## src/rtl/decode_queue.sv

```systemverilog
// Decode front end: DEPTH-entry instruction queue feeding a registered ID/EX
// control bundle, with load-use bubbles, branch flush and HALT latching.
module decode_queue #(
    parameter int DEPTH = 4,
    parameter int PCW   = 16,
    parameter int CNTW  = 16
) (
    input  logic                     clk,
    input  logic                     rst,
    input  logic                     if_valid,
    input  logic [15:0]              if_inst,
    input  logic [PCW-1:0]           if_pc,
    output logic                     if_ready,
    input  logic                     flush,
    input  logic                     ex_ready,
    output logic                     id_valid,
    output logic [15:0]              id_inst,
    output logic [PCW-1:0]           id_pc,
    output logic                     mem_read,
    output logic                     mem_write,
    output logic                     reg_write,
    output logic                     alu_src1,
    output logic                     alu_src2,
    output logic                     mem_to_reg,
    output logic                     out_en,
    output logic                     in_en,
    output logic                     alu_or_shift,
    output logic                     halt,
    output logic                     as_bc,
    output logic [3:0]               alu_op,
    output logic [2:0]               reg_dst,
    output logic [2:0]               branch_cond,
    output logic [$clog2(DEPTH):0]   q_count,
    output logic [CNTW-1:0]          stall_cnt,
    output logic                     halted
);
    localparam int AW = $clog2(DEPTH);
    localparam int CW = 21;
    localparam logic [0:0] RUN    = 1'b0;
    localparam logic [0:0] HALTED = 1'b1;
    localparam logic [CW-1:0] NOP_CTRL = {{(CW-3){1'b0}}, 3'b111};
    localparam logic [AW:0] FULL = (AW+1)'(DEPTH);

    // Control word layout, MSB first: mem_read, mem_write, reg_write, alu_src1,
    // alu_src2, mem_to_reg, out_en, in_en, alu_or_shift, halt, as_bc, alu_op, reg_dst, branch_cond
    function automatic logic [CW-1:0] decode(input logic [15:0] inst);
        logic [3:0] op;
        logic [2:0] bc;
        logic       mr, mw, rw, s1, s2, m2r, oe, ie, aos, hl, abc;
        logic [3:0] aop;
        logic [2:0] rd, brc;
        op  = inst[7:4];
        bc  = inst[13:11];
        mr  = 1'b0; mw = 1'b0; rw = 1'b0; s1 = 1'b0; s2 = 1'b1; m2r = 1'b0;
        oe  = 1'b0; ie = 1'b0; aos = 1'b0; hl = 1'b0; abc = 1'b0;
        aop = 4'b0000;
        rd  = inst[10:8];
        brc = 3'b111;
        case (inst[15:14])
            2'b00: begin
                mr  = 1'b1;
                rw  = 1'b1;
                m2r = 1'b1;
                rd  = inst[13:11];
            end
            2'b01: mw = 1'b1;
            2'b10: begin
                if (bc == 3'b000) begin
                    rw  = 1'b1;
                    aop = 4'b0110;
                end else begin
                    s1 = 1'b1;
                end
                if (bc == 3'b111)      brc = inst[10:8];
                else if (bc == 3'b100) brc = 3'b100;
            end
            default: begin
                aop = op;
                s2  = (op > 4'b0110);
                rw  = !(op inside {4'b0101, 4'b0111, 4'b1101, 4'b1110, 4'b1111});
                abc = !(op inside {4'b0111, 4'b1100, 4'b1101, 4'b1110, 4'b1111});
                m2r = (op == 4'b1100);
                ie  = (op == 4'b1100);
                oe  = (op == 4'b1101);
                aos = (op[3:2] == 2'b10);
                hl  = (op == 4'b1111);
            end
        endcase
        return {mr, mw, rw, s1, s2, m2r, oe, ie, aos, hl, abc, aop, rd, brc};
    endfunction

    function automatic logic [CNTW-1:0] sat_inc(input logic [CNTW-1:0] v);
        return (&v) ? v : v + 1'b1;
    endfunction

    logic [15:0]     q_inst [DEPTH];
    logic [PCW-1:0]  q_pc   [DEPTH];
    logic [AW-1:0]   head, tail;
    logic [AW:0]     count;
    logic [0:0]      state;
    logic [CNTW-1:0] stall_q;

    logic            vld_p1;
    logic [15:0]     inst_p1;
    logic [PCW-1:0]  pc_p1;
    logic [CW-1:0]   ctrl_p1;

    logic [15:0] head_inst;
    logic        not_empty, id_load, id_halt, hazard, issue, push, bubble;

    assign head_inst = q_inst[head];
    assign not_empty = (count != '0);
    assign id_load   = vld_p1 && (inst_p1[15:14] == 2'b00);
    assign id_halt   = vld_p1 && ctrl_p1[11];
    assign hazard    = not_empty && id_load && (head_inst[15:14] != 2'b10) &&
                       ((head_inst[13:11] == ctrl_p1[5:3]) || (head_inst[10:8] == ctrl_p1[5:3]));
    assign issue     = (state == RUN) && not_empty && (!vld_p1 || ex_ready) && !id_halt && !hazard;
    assign bubble    = (state == RUN) && hazard && ex_ready;
    // Ready depends only on occupancy and state, never on a same-cycle pop.
    assign if_ready  = (count < FULL) && (state == RUN);
    assign push      = if_valid && if_ready && !flush;

    always_ff @(posedge clk) begin
        if (push) begin
            q_inst[tail] <= if_inst;
            q_pc[tail]   <= if_pc;
        end
    end

    always_ff @(posedge clk) begin
        if (rst) begin
            head    <= '0;
            tail    <= '0;
            count   <= '0;
            state   <= RUN;
            vld_p1  <= 1'b0;
            stall_q <= '0;
        end else if (flush) begin
            head   <= '0;
            tail   <= '0;
            count  <= '0;
            vld_p1 <= 1'b0;
        end else begin
            if (push)  tail <= tail + 1'b1;
            if (issue) head <= head + 1'b1;
            count <= count + {{AW{1'b0}}, push} - {{AW{1'b0}}, issue};
            if (issue)         vld_p1 <= 1'b1;
            else if (ex_ready) vld_p1 <= 1'b0;
            if ((state == RUN) && id_halt && ex_ready) state <= HALTED;
            if (bubble) stall_q <= sat_inc(stall_q);
        end
    end

    // ID/EX register stage
    always_ff @(posedge clk) begin
        if (rst) begin
            inst_p1 <= '0;
            pc_p1   <= '0;
            ctrl_p1 <= NOP_CTRL;
        end else if (flush) begin
            ctrl_p1 <= NOP_CTRL;
        end else if (issue) begin
            inst_p1 <= head_inst;
            pc_p1   <= q_pc[head];
            ctrl_p1 <= decode(head_inst);
        end else if (ex_ready) begin
            ctrl_p1 <= NOP_CTRL;
        end
    end

    assign id_valid  = vld_p1;
    assign id_inst   = inst_p1;
    assign id_pc     = pc_p1;
    assign {mem_read, mem_write, reg_write, alu_src1, alu_src2, mem_to_reg, out_en,
            in_en, alu_or_shift, halt, as_bc, alu_op, reg_dst, branch_cond} = ctrl_p1;
    assign q_count   = count;
    assign stall_cnt = stall_q;
    assign halted    = (state == HALTED);
endmodule

```

## config.mk

```make
export PLATFORM = ihp-sg13g2
export DESIGN_NAME = decode_queue
export DESIGN_NICKNAME = d
export VERILOG_FILES = /design/src/rtl/decode_queue.sv
export SDC_FILE = /design/constraint.sdc
export NUM_CORES = 1
export LEC_CHECK = 0
export BUFFER_PORTS_ARGS = -buffer_cell sg13g2_buf_1
export CAP_MARGIN = 20
export CORE_MARGIN = 22
export CORE_UTILIZATION = 58
export DETAILED_ROUTE_END_ITERATION = 8
export HOLD_SLACK_MARGIN = 0.03
export PLACE_DENSITY = 0.89
export SLEW_MARGIN = 20
export SYNTH_ARGS = -nofsm -noshare
export SYNTH_HDL_FRONTEND = slang
export SYNTH_SLANG_ARGS = --single-unit
```

## constraint.sdc

```tcl
create_clock -name clk -period 1.9 [get_ports clk]
set_clock_uncertainty 0.15 [all_clocks]
set_input_delay 0.38 -clock clk [delete_from_list [all_inputs] [get_ports clk]]
set_output_delay 0.38 -clock clk [all_outputs]
set_load 0.02 [all_outputs]
```

==> impl_metrics.py, run 1 <==
metrics = {
    "detailed_routing": {
        "drt_wl_total_mm": 33.7,
        "drt_first_pass_iters": 5,
        "route.detailed.drc": 0,
        "postRouteAntennaNets": 0,
        "wl_per_cell_microns": 29.2,
        "vias": 6817,
        "routed_via_density": 5.90,
        "drtIter0Drc": 404,
    },
    "setup_path": {
        "startpoint_type": "flip-flop",
        "end_kind": "flip-flop",
        "crit_slowest_cell": "mux4_1",
        "crit_fanout": 8,
        "cp_data_required_time_ns": 1.94,
        "critPathKind": "flip-flop to flip-flop",
        "crit_arrival_ns": 1.90,
        "path_cells": "buf_16 -> mux4_1 -> xnor2_1 -> nand3_1 -> a21oi_2 -> nand3_1 -> buf_8 -> buf_8 -> nor3_2 -> mux2_1",
        "crit_path_max_incr_delay_ns": 0.25,
    },
    "power": {
        "peakVddDrop_v": 0.00481,
        "pwr-share-seq": 0.598,
        "leakage_nw": 648,
        "p_sw_mw": 1.77,
        "combinationalPowerShare": 0.076,
        "internal_power_mw": 9.09,
        "switching_share": 0.163,
        "p_per_area_nw_per_um2": 503,
        "clockPowerShare": 0.326,
    },
    "clock_network": {
        "cts_buffers": 31,
        "clock_sinks": 208,
        "clockBufferDepth": 3,
        "clk_latency_ns": 0.30,
        "cts_tree": "done",
        "cts_hold_buf": 0,
        "path_clk_slew_ns": 0.03,
        "clockRootBuffer": "buf_8",
        "htreeDepth": 2,
    },
    "die": {
        "tap_cells": 0,
        "die_area_sq_um": 47500,
        "fp.coreArea_sq_um": 29600,
        "boundaryPins": 112,
        "start_util": 0.593,
        "dieWidth_microns": 218,
        "rows": 45,
        "die_h_microns": 218,
    },
    "layout": {
        "fillers": 1216,
        "finalNonFillerCells": 1155,
        "layout_common_cells": "tiehi (208), dfrbpq_1 (207), buf_1 (177)",
        "fin_nets": 1192,
        "layout_commonest_cell": "tiehi",
        "drive_above_1_share": 0.0719,
        "multi_input_area_sq_um": 6600,
        "register_area_sq_um": 10200,
        "area_delta_synth_final_pct": 23.1,
        "diodes": 0,
        "finalInstanceArea_sq_um": 21600,
    },
    "timing": {
        "layout_setup_ws_ns": 0.0323,
        "fmax_ghz": 0.535,
        "setup_viol": 0,
        "whs_ns": 0.140,
        "drv_fanout": 0,
        "fin_crit_sh": 0.983,
        "finalSetupTns_ns": 0,
        "relSlewSlack": 0.863,
        "rsz0062_at_grt": "true",
        "slew_violations": 0,
        "min_period_ns": 1.87,
        "hold_viol": 0,
        "worstMarginPinSlew_ns": 0.343,
    },
    "placed_design": {
        "dp_hpwl_mm": 25.3,
        "dp.cells": 1113,
        "place_congestion": 0.545,
        "port_buffers": 111,
        "postPlaceCellArea_sq_um": 20000,
        "pre_cts_slack_ns": -0.0283,
    },
    "grt": {
        "grt-ovfl-total": 0,
        "grt_start_max_net_pins": 9,
        "grt_first_pass_wirelength_mm": 51.8,
        "grt_pass1_vias": 7103,
        "antenna_found_initial": 0,
        "track_usage": 0.0931,
    },
    "yosys": {
        "ys.warnings.count": 1,
        "syn_avg_cell_area_sq_um": 23.0,
        "seq_area_frac_synth": 0.581,
        "netlist_area_sq_um": 17500,
        "ys_types": 34,
        "ys_ff_latch": 208,
        "synth_cells": 764,
        "synthFlopType": "dfrbpq_1",
    },
    "run_status": {
        "outcome": "complete, no violations",
    },
    "flow_run": {
        "cap_viol_max_count": 0,
    },
    "hold_path": {
        "hold_class": "input pin to flip-flop",
    },
}
## synthesized netlist by cell type (all sizes together), types with 11 or more instances
master | n | area [sq um]
mux4 | 32 | 1220
nor3 | 14 | 163
nor2b | 11 | 99.8
o21ai | 48 | 435
xnor2 | 11 | 160
inv | 17 | 92.5
nor2 | 30 | 221
nand3 | 26 | 236
dfrbpq | 208 | 10200
mux2 | 139 | 2520
buf | 62 | 668
a21oi | 63 | 582
nand2 | 52 | 377
## per-stage QoR
stage	utilization	total power, mW
finish	0.730	10.9
global route	0.730	11.1
CTS	0.723	10.9
detailed placement	0.676	7.33
global placement	0.676	7.28
floorplan	-	7.09
## routing by layer
layer	vias to the layer above	global-route usage	routed length (microns)
Metal1	3502	-	-
Metal2	3137	0.239	18000
Metal3	178	0.143	14600
Metal4	0	0.00140	1150
Metal5	-	0	0
## path summary, 6_finish.rpt
path / cells past startpoint / from / slack [ns] / endpoint
setup reg to reg: 10 / flip-flop / 0.03 / stall_cnt[10]
setup / recovery: 10 / flip-flop / 0.03 / stall_cnt[10]
hold reg to reg: 2 / ctrl_p1[10] / 0.15 / ctrl_p1[10]
hold / removal: 2 / rst / 0.14 / stall_cnt[15]
## critical path: cells and delay by family, from the launching register on
kind	cells	cell delay, ns
compound gates	1	0.14
xor+xnor	1	0.09
buf+inv	3	0.32
flops	1	0.23
mux	2	0.42
simple gates	3	0.41
## final cells by class
cell class	count	share of cell area
Clock buffer	33	0.0643
Inverter	17	0.00429
Multi-Input combinational cell	476	0.306
Sequential cell	208	0.472
Tie cell	208	0.0699
Timing Repair Buffer	213	0.0836
## logic make-up (layout without fill, tap and decap cells)
group | after synthesis | count (layout) | share of synthesized area
flops | 208 | 208 | 0.581
mux | 171 | 171 | 0.213
buf+inv | 79 | 263 | 0.0434
compound gates | 118 | 118 | 0.0628
xor+xnor | 11 | 11 | 0.00911
simple gates | 176 | 176 | 0.0898
other cells | 1 | 208 | 0.000414
## flip-flops by register name, indices dropped and copies added (netlist names), named ones only
name,cells
q_count,3
id_valid,1
id_pc,16
q_pc,64
stall_cnt,16
tail,2
halted,1
q_inst,64
head,2
id_inst,16
ctrl_p1,21
## repair_timing
item                       CTS  global route
hold endpoints to repair     0             0
setup endpoints to repair   12            64
pin swaps                    2             7
setup buffers                0             9
gates resized for setup      4            28
gates cloned                 0             0
## power groups by stage
stage	Clock (mW)	Combinational (mW)	Sequential (mW)
after floorplan	0	0.584	6.50
after global placement	0	0.752	6.53
after detailed placement	0	0.782	6.54
after CTS	3.57	0.794	6.50
after global routing	3.72	0.899	6.52
final	3.54	0.823	6.50
(Power assumes the default switching activity.)
==> run 2: changes to the inputs <==
- GPL_ROUTABILITY_DRIVEN: not set -> 0
- MAX_ROUTING_LAYER: not set -> Metal4
==> run 2 against run 1 <==
Net effect:
- the run now ends with setup timing unresolved
- flip-flop and latch count did not move
- global-route usage rose by 3.6 points
- core utilization barely moved
- final area barely moved
- cell count rose by 0.17%
- register-to-register slack got worse by 0.04 ns
- routed wire length rose by 2.5%
- combinational power rose by 0.5%
==> impl_metrics.py, run 2 (same netlist as run 1, synthesis figures left out) <==
metrics = {
    "layout": {
        "diodes": 0,
        "top_regs": "q_inst x64, q_pc x64, ctrl_p1 x21",
        "area_delta_synth_final_pct": 23.1,
        "layout_common_cells": "tiehi (208), dfrbpq_1 (207), buf_1 (180)",
        "finalNonFillerCells": 1157,
        "finalInstanceArea_sq_um": 21600,
        "layout_commonest_cell": "tiehi",
        "fin_nets": 1194,
        "drive_above_1_share": 0.0683,
        "finalCoreUtilization": 0.730,
    },
    "detailed_routing": {
        "wl_per_cell_microns": 29.9,
        "wl_metal2_mm": 18.8,
        "postRouteAntennaNets": 0,
        "drt_wl_total_mm": 34.5,
        "drtIter0Drc": 425,
        "vias": 6876,
        "wl_metal3_mm": 14.8,
        "drt_first_pass_iters": 4,
        "route.detailed.drc": 0,
        "routed_via_density": 5.94,
        "wl_metal4_microns": 987,
    },
    "die": {
        "fp.coreArea_sq_um": 29600,
        "die_area_sq_um": 47500,
        "boundaryPins": 112,
        "die_h_microns": 218,
        "dieWidth_microns": 218,
        "start_util": 0.593,
        "tap_cells": 0,
        "rows": 45,
    },
    "grt": {
        "grt-ovfl-total": 0,
        "grt_pass1_vias": 7134,
        "grt_start_max_net_pins": 9,
        "track_usage": 0.129,
        "grt_first_pass_wirelength_mm": 52.0,
        "antenna_found_initial": 0,
    },
    "power": {
        "combinationalPowerShare": 0.076,
        "p_sw_mw": 1.81,
        "clockPowerShare": 0.328,
        "leakage_nw": 649,
        "fin_total_pwr_mw": 10.9,
        "pwr-share-seq": 0.596,
        "peakVddDrop_v": 0.00482,
        "internal_power_mw": 9.09,
        "switching_share": 0.166,
        "p_per_area_nw_per_um2": 505,
    },
    "setup_path": {
        "crit_slowest_cell": "mux4_1",
        "crit_fanout": 8,
        "crit_path_max_incr_delay_ns": 0.24,
        "path_cells": "buf_16 -> mux4_1 -> xnor2_1 -> nand3_1 -> a21oi_2 -> buf_2 -> buf_8 -> nor2b_1 -> buf_2 -> xnor2_1 -> nor2_1",
        "cp_data_required_time_ns": 1.89,
        "critPathKind": "flip-flop to flip-flop",
        "crit_arrival_ns": 1.90,
        "startpoint_type": "flip-flop",
        "end_kind": "flip-flop",
    },
    "clock_network": {
        "cts_buffers": 31,
        "clock_sinks": 208,
        "cts_tree": "done",
        "cts_hold_buf": 0,
        "htreeDepth": 2,
        "clk_latency_ns": 0.31,
        "clockBufferDepth": 3,
        "clockRootBuffer": "buf_8",
        "path_clk_slew_ns": 0.03,
    },
    "timing": {
        "whs_ns": 0.137,
        "drv_fanout": 0,
        "rsz0062_at_grt": "true",
        "relSlewSlack": 0.860,
        "finalSetupTns_ns": -0.0101,
        "hold_viol": 0,
        "fmax_ghz": 0.524,
        "fin_crit_sh": 1.01,
        "min_period_ns": 1.91,
        "setup_viol": 1,
        "layout_setup_ws_ns": -0.0101,
        "worstMarginPinSlew_ns": 0.350,
        "slew_violations": 0,
    },
    "hold_path": {
        "hold_class": "input pin to flip-flop",
    },
    "run_status": {
        "violations": "setup timing",
        "outcome": "finished with violations",
    },
    "flow_run": {
        "cap_viol_max_count": 0,
    },
    "placed_design": {
        "pre_cts_slack_ns": -0.0283,
        "dp_hpwl_mm": 25.3,
        "postPlaceCellArea_sq_um": 20000,
        "dp.cells": 1113,
        "port_buffers": 111,
    },
}
run 2: cell type report:
cell class / instances / area, sq um
flip-flops and latches: 208 / 10200
fillers: 1205 / 7970
multi-input cells: 476 / 6590
repair buffers: 215 / 1810
tie cells: 208 / 1510
clock buffers: 33 / 1390
inverters: 17 / 92.5
run 2: power by group through the flow:
| stage | Clock (mW) | Sequential (mW) | Combinational (mW) |
|---|---|---|---|
| after floorplan | 0 | 6.50 | 0.584 |
| after global placement | 0 | 6.53 | 0.752 |
| after detailed placement | 0 | 6.54 | 0.782 |
| after CTS | 3.57 | 6.50 | 0.794 |
| after global routing | 3.74 | 6.52 | 0.901 |
| final | 3.58 | 6.50 | 0.827 |
run 2: worst max-delay path: cells and delay by family (launching register included):
family	cells	cell delay (ns)
simple gates	3	0.37
buf+inv	4	0.40
flops	1	0.22
xor+xnor	2	0.21
mux	1	0.24
compound gates	1	0.14
run 2: per-layer routing:
layer / vias to the layer above / part of all wire / global-route usage
Metal5: - / 0 / -
Metal4: 0 / 0.029 / 0.00214
Metal3: 159 / 0.43 / 0.143
Metal2: 3207 / 0.54 / 0.239
Metal1: 3510 / - / -
run 2: worst paths after layout:
check / from / depth (start not counted) / end / slack, ns
max: flip-flop / 11 / head[0] / -0.01
max reg2reg: flip-flop / 11 / head[0] / -0.01
min: rst / 2 / stall_cnt[15] / 0.14
min reg2reg: ctrl_p1[10] / 2 / ctrl_p1[10] / 0.15
run 2: what timing repair did:
| item | 4_1_cts | 5_1_grt |
|---|---|---|
| pin swaps | 2 | 5 |
| gates resized for setup | 4 | 21 |
| setup buffers | 0 | 11 |
| endpoints found under the setup margin | 12 | 64 |
==> run 3: changes to the inputs <==
- CTS_BUF_LIST: not set -> sg13g2_buf_8 sg13g2_buf_16
- SETUP_SLACK_MARGIN: not set -> 0.02
==> run 3 against run 2 <==
Net effect:
- the flow now finishes without violations
- via count decreased by 1.6%
- hold slack barely moved
- routed wire length shrank 2.5%
- die area is the same
- cell count shrank 0.17%
- critical path type unchanged
==> impl_metrics.py, run 3 (same netlist as run 1, synthesis figures left out) <==
metrics = {
    "setup_path": {
        "crit_top_cell": "buf_8",
        "crit_fanout": 6,
        "crit_path_max_incr_delay_ns": 0.24,
        "reg2reg_depth": 10,
        "r2r_slack_ns": 0.06,
        "path_cells": "buf_4 -> mux4_1 -> nor2b_1 -> or4_1 -> a21oi_2 -> nand3_1 -> buf_8 -> buf_8 -> nor3_2 -> mux2_1",
        "crit_slowest_cell": "mux4_1",
        "critPathKind": "flip-flop to flip-flop",
        "startpoint_type": "flip-flop",
        "end_kind": "flip-flop",
        "cp_data_required_time_ns": 1.94,
        "regToRegEndpoint": "stall_cnt[10]",
        "crit_arrival_ns": 1.88,
        "crit_family": "simple AND/OR/NAND/NOR gates",
        "critPathBufInv": 3,
    },
    "timing": {
        "min_period_ns": 1.84,
        "rsz0062_at_grt": "true",
        "finalSetupTns_ns": 0,
        "drv_fanout": 0,
        "setup_viol": 0,
        "fin_crit_sh": 0.970,
        "relSlewSlack": 0.863,
        "worstMarginPinSlew_ns": 0.344,
        "fmax_ghz": 0.543,
        "slew_violations": 0,
        "hold_viol": 0,
        "layout_setup_ws_ns": 0.0571,
    },
    "layout": {
        "top_regs": "q_inst x64, q_pc x64, ctrl_p1 x21",
        "layout_commonest_cell": "tiehi",
        "multi_input_area_sq_um": 6590,
        "register_area_sq_um": 10200,
        "fin_nets": 1192,
        "diodes": 0,
        "finalNonFillerCells": 1155,
        "drive_above_1_share": 0.0701,
        "fillers": 1207,
        "layout_common_cells": "tiehi (208), dfrbpq_1 (207), buf_1 (176)",
        "area_delta_synth_final_pct": 23.2,
        "finalInstanceArea_sq_um": 21600,
    },
    "placed_design": {
        "postPlaceCellArea_sq_um": 20000,
        "dp_hpwl_mm": 25.3,
        "dp.cells": 1113,
        "pre_cts_slack_ns": -0.0283,
        "port_buffers": 111,
    },
    "grt": {
        "antenna_found_initial": 0,
        "grt-ovfl-total": 0,
        "grt_pass1_vias": 7138,
        "grt_start_max_net_pins": 9,
        "grt_first_pass_wirelength_mm": 51.9,
        "track_usage": 0.129,
    },
    "detailed_routing": {
        "drt_wl_total_mm": 33.7,
        "wl_metal3_mm": 14.6,
        "wl_per_cell_microns": 29.2,
        "routed_via_density": 5.86,
        "drtIter0Drc": 456,
        "wl_metal4_microns": 824,
        "route.detailed.drc": 0,
        "vias": 6767,
        "drt_first_pass_iters": 5,
        "postRouteAntennaNets": 0,
        "wl_metal2_mm": 18.3,
        "top_layer_used": "Metal4",
    },
    "die": {
        "boundaryPins": 112,
        "dieWidth_microns": 218,
        "die_area_sq_um": 47500,
        "rows": 45,
        "start_util": 0.593,
        "die_h_microns": 218,
        "fp.coreArea_sq_um": 29600,
        "tap_cells": 0,
    },
    "clock_network": {
        "clockRootBuffer": "buf_8",
        "clock_sinks": 208,
        "htreeDepth": 2,
        "clk_latency_ns": 0.30,
        "cts_buffers": 31,
        "clockBufferDepth": 3,
        "cts_tree": "done",
        "path_clk_slew_ns": 0.03,
    },
    "flow_run": {
        "cap_viol_max_count": 0,
    },
    "hold_path": {
        "hold_class": "input pin to flip-flop",
        "whs_endpoint": "stall_cnt[15]",
        "worstHoldPathCells": 2,
        "min-delay-start": "rst",
    },
    "power": {
        "leakage_nw": 649,
        "peakVddDrop_v": 0.00482,
        "p_per_area_nw_per_um2": 504,
    },
    "run_status": {
        "outcome": "complete, no violations",
    },
}
## run 3: per-layer routing
layer | GRT usage | vias to the layer above
Metal1 | - | 3498
Metal2 | 0.239 | 3129
Metal3 | 0.143 | 140
Metal4 | 0.00214 | 0
Metal5 | - | -
## run 3: cell type report
class | count | share of cell area
Inverter | 17 | 0.00428
Sequential cell | 208 | 0.472
Timing Repair Buffer | 213 | 0.0847
Clock buffer | 33 | 0.0642
Multi-Input combinational cell | 476 | 0.305
Tie cell | 208 | 0.0699
## run 3: worst max path at each step
stage | from | end | cells past startpoint
after global routing | flip-flop | stall_cnt[8] | 10
after global placement | flip-flop | ctrl_p1[15] | 8
after CTS | flip-flop | stall_cnt[4] | 10
final | flip-flop | stall_cnt[10] | 10
after floorplan | flip-flop | stall_cnt[13] | 10
after detailed placement | flip-flop | id_inst[10] | 9
## run 3: worst register-to-register path: stages, from the launching register on
cell and delay [ns]:
dfrbpq_2 0.21, buf_4 0.11, mux4_1 0.24, nor2b_1 0.10, or4_1 0.19, a21oi_2 0.11
nand3_1 0.14, buf_8 0.13, buf_8 0.08, nor3_2 0.10, mux2_1 0.17
## run 3: power by group
part           total (mW)  internal [mW]  switching [mW]
sequential           6.50           6.36           0.138
combinational       0.824          0.411           0.413
clock                3.56           2.32            1.24
## run 3: through the flow
step / util / total power [mW] / hold slack (ns)
finish: 0.731 / 10.9 / 0.138
global route: 0.731 / 11.1 / 0.129
CTS: 0.724 / 10.9 / 0.124
detailed placement: 0.676 / 7.33 / 0.143
global placement: 0.676 / 7.28 / 0.137
floorplan: - / 7.09 / 0.149
## run 3: what timing repair did
item	4_1_cts	5_1_grt
hold buffers	0	0
endpoints found under the hold margin	0	0
setup endpoints to repair	24	63
setup buffers	2	7
gates resized for setup	7	22
pin swaps	3	6
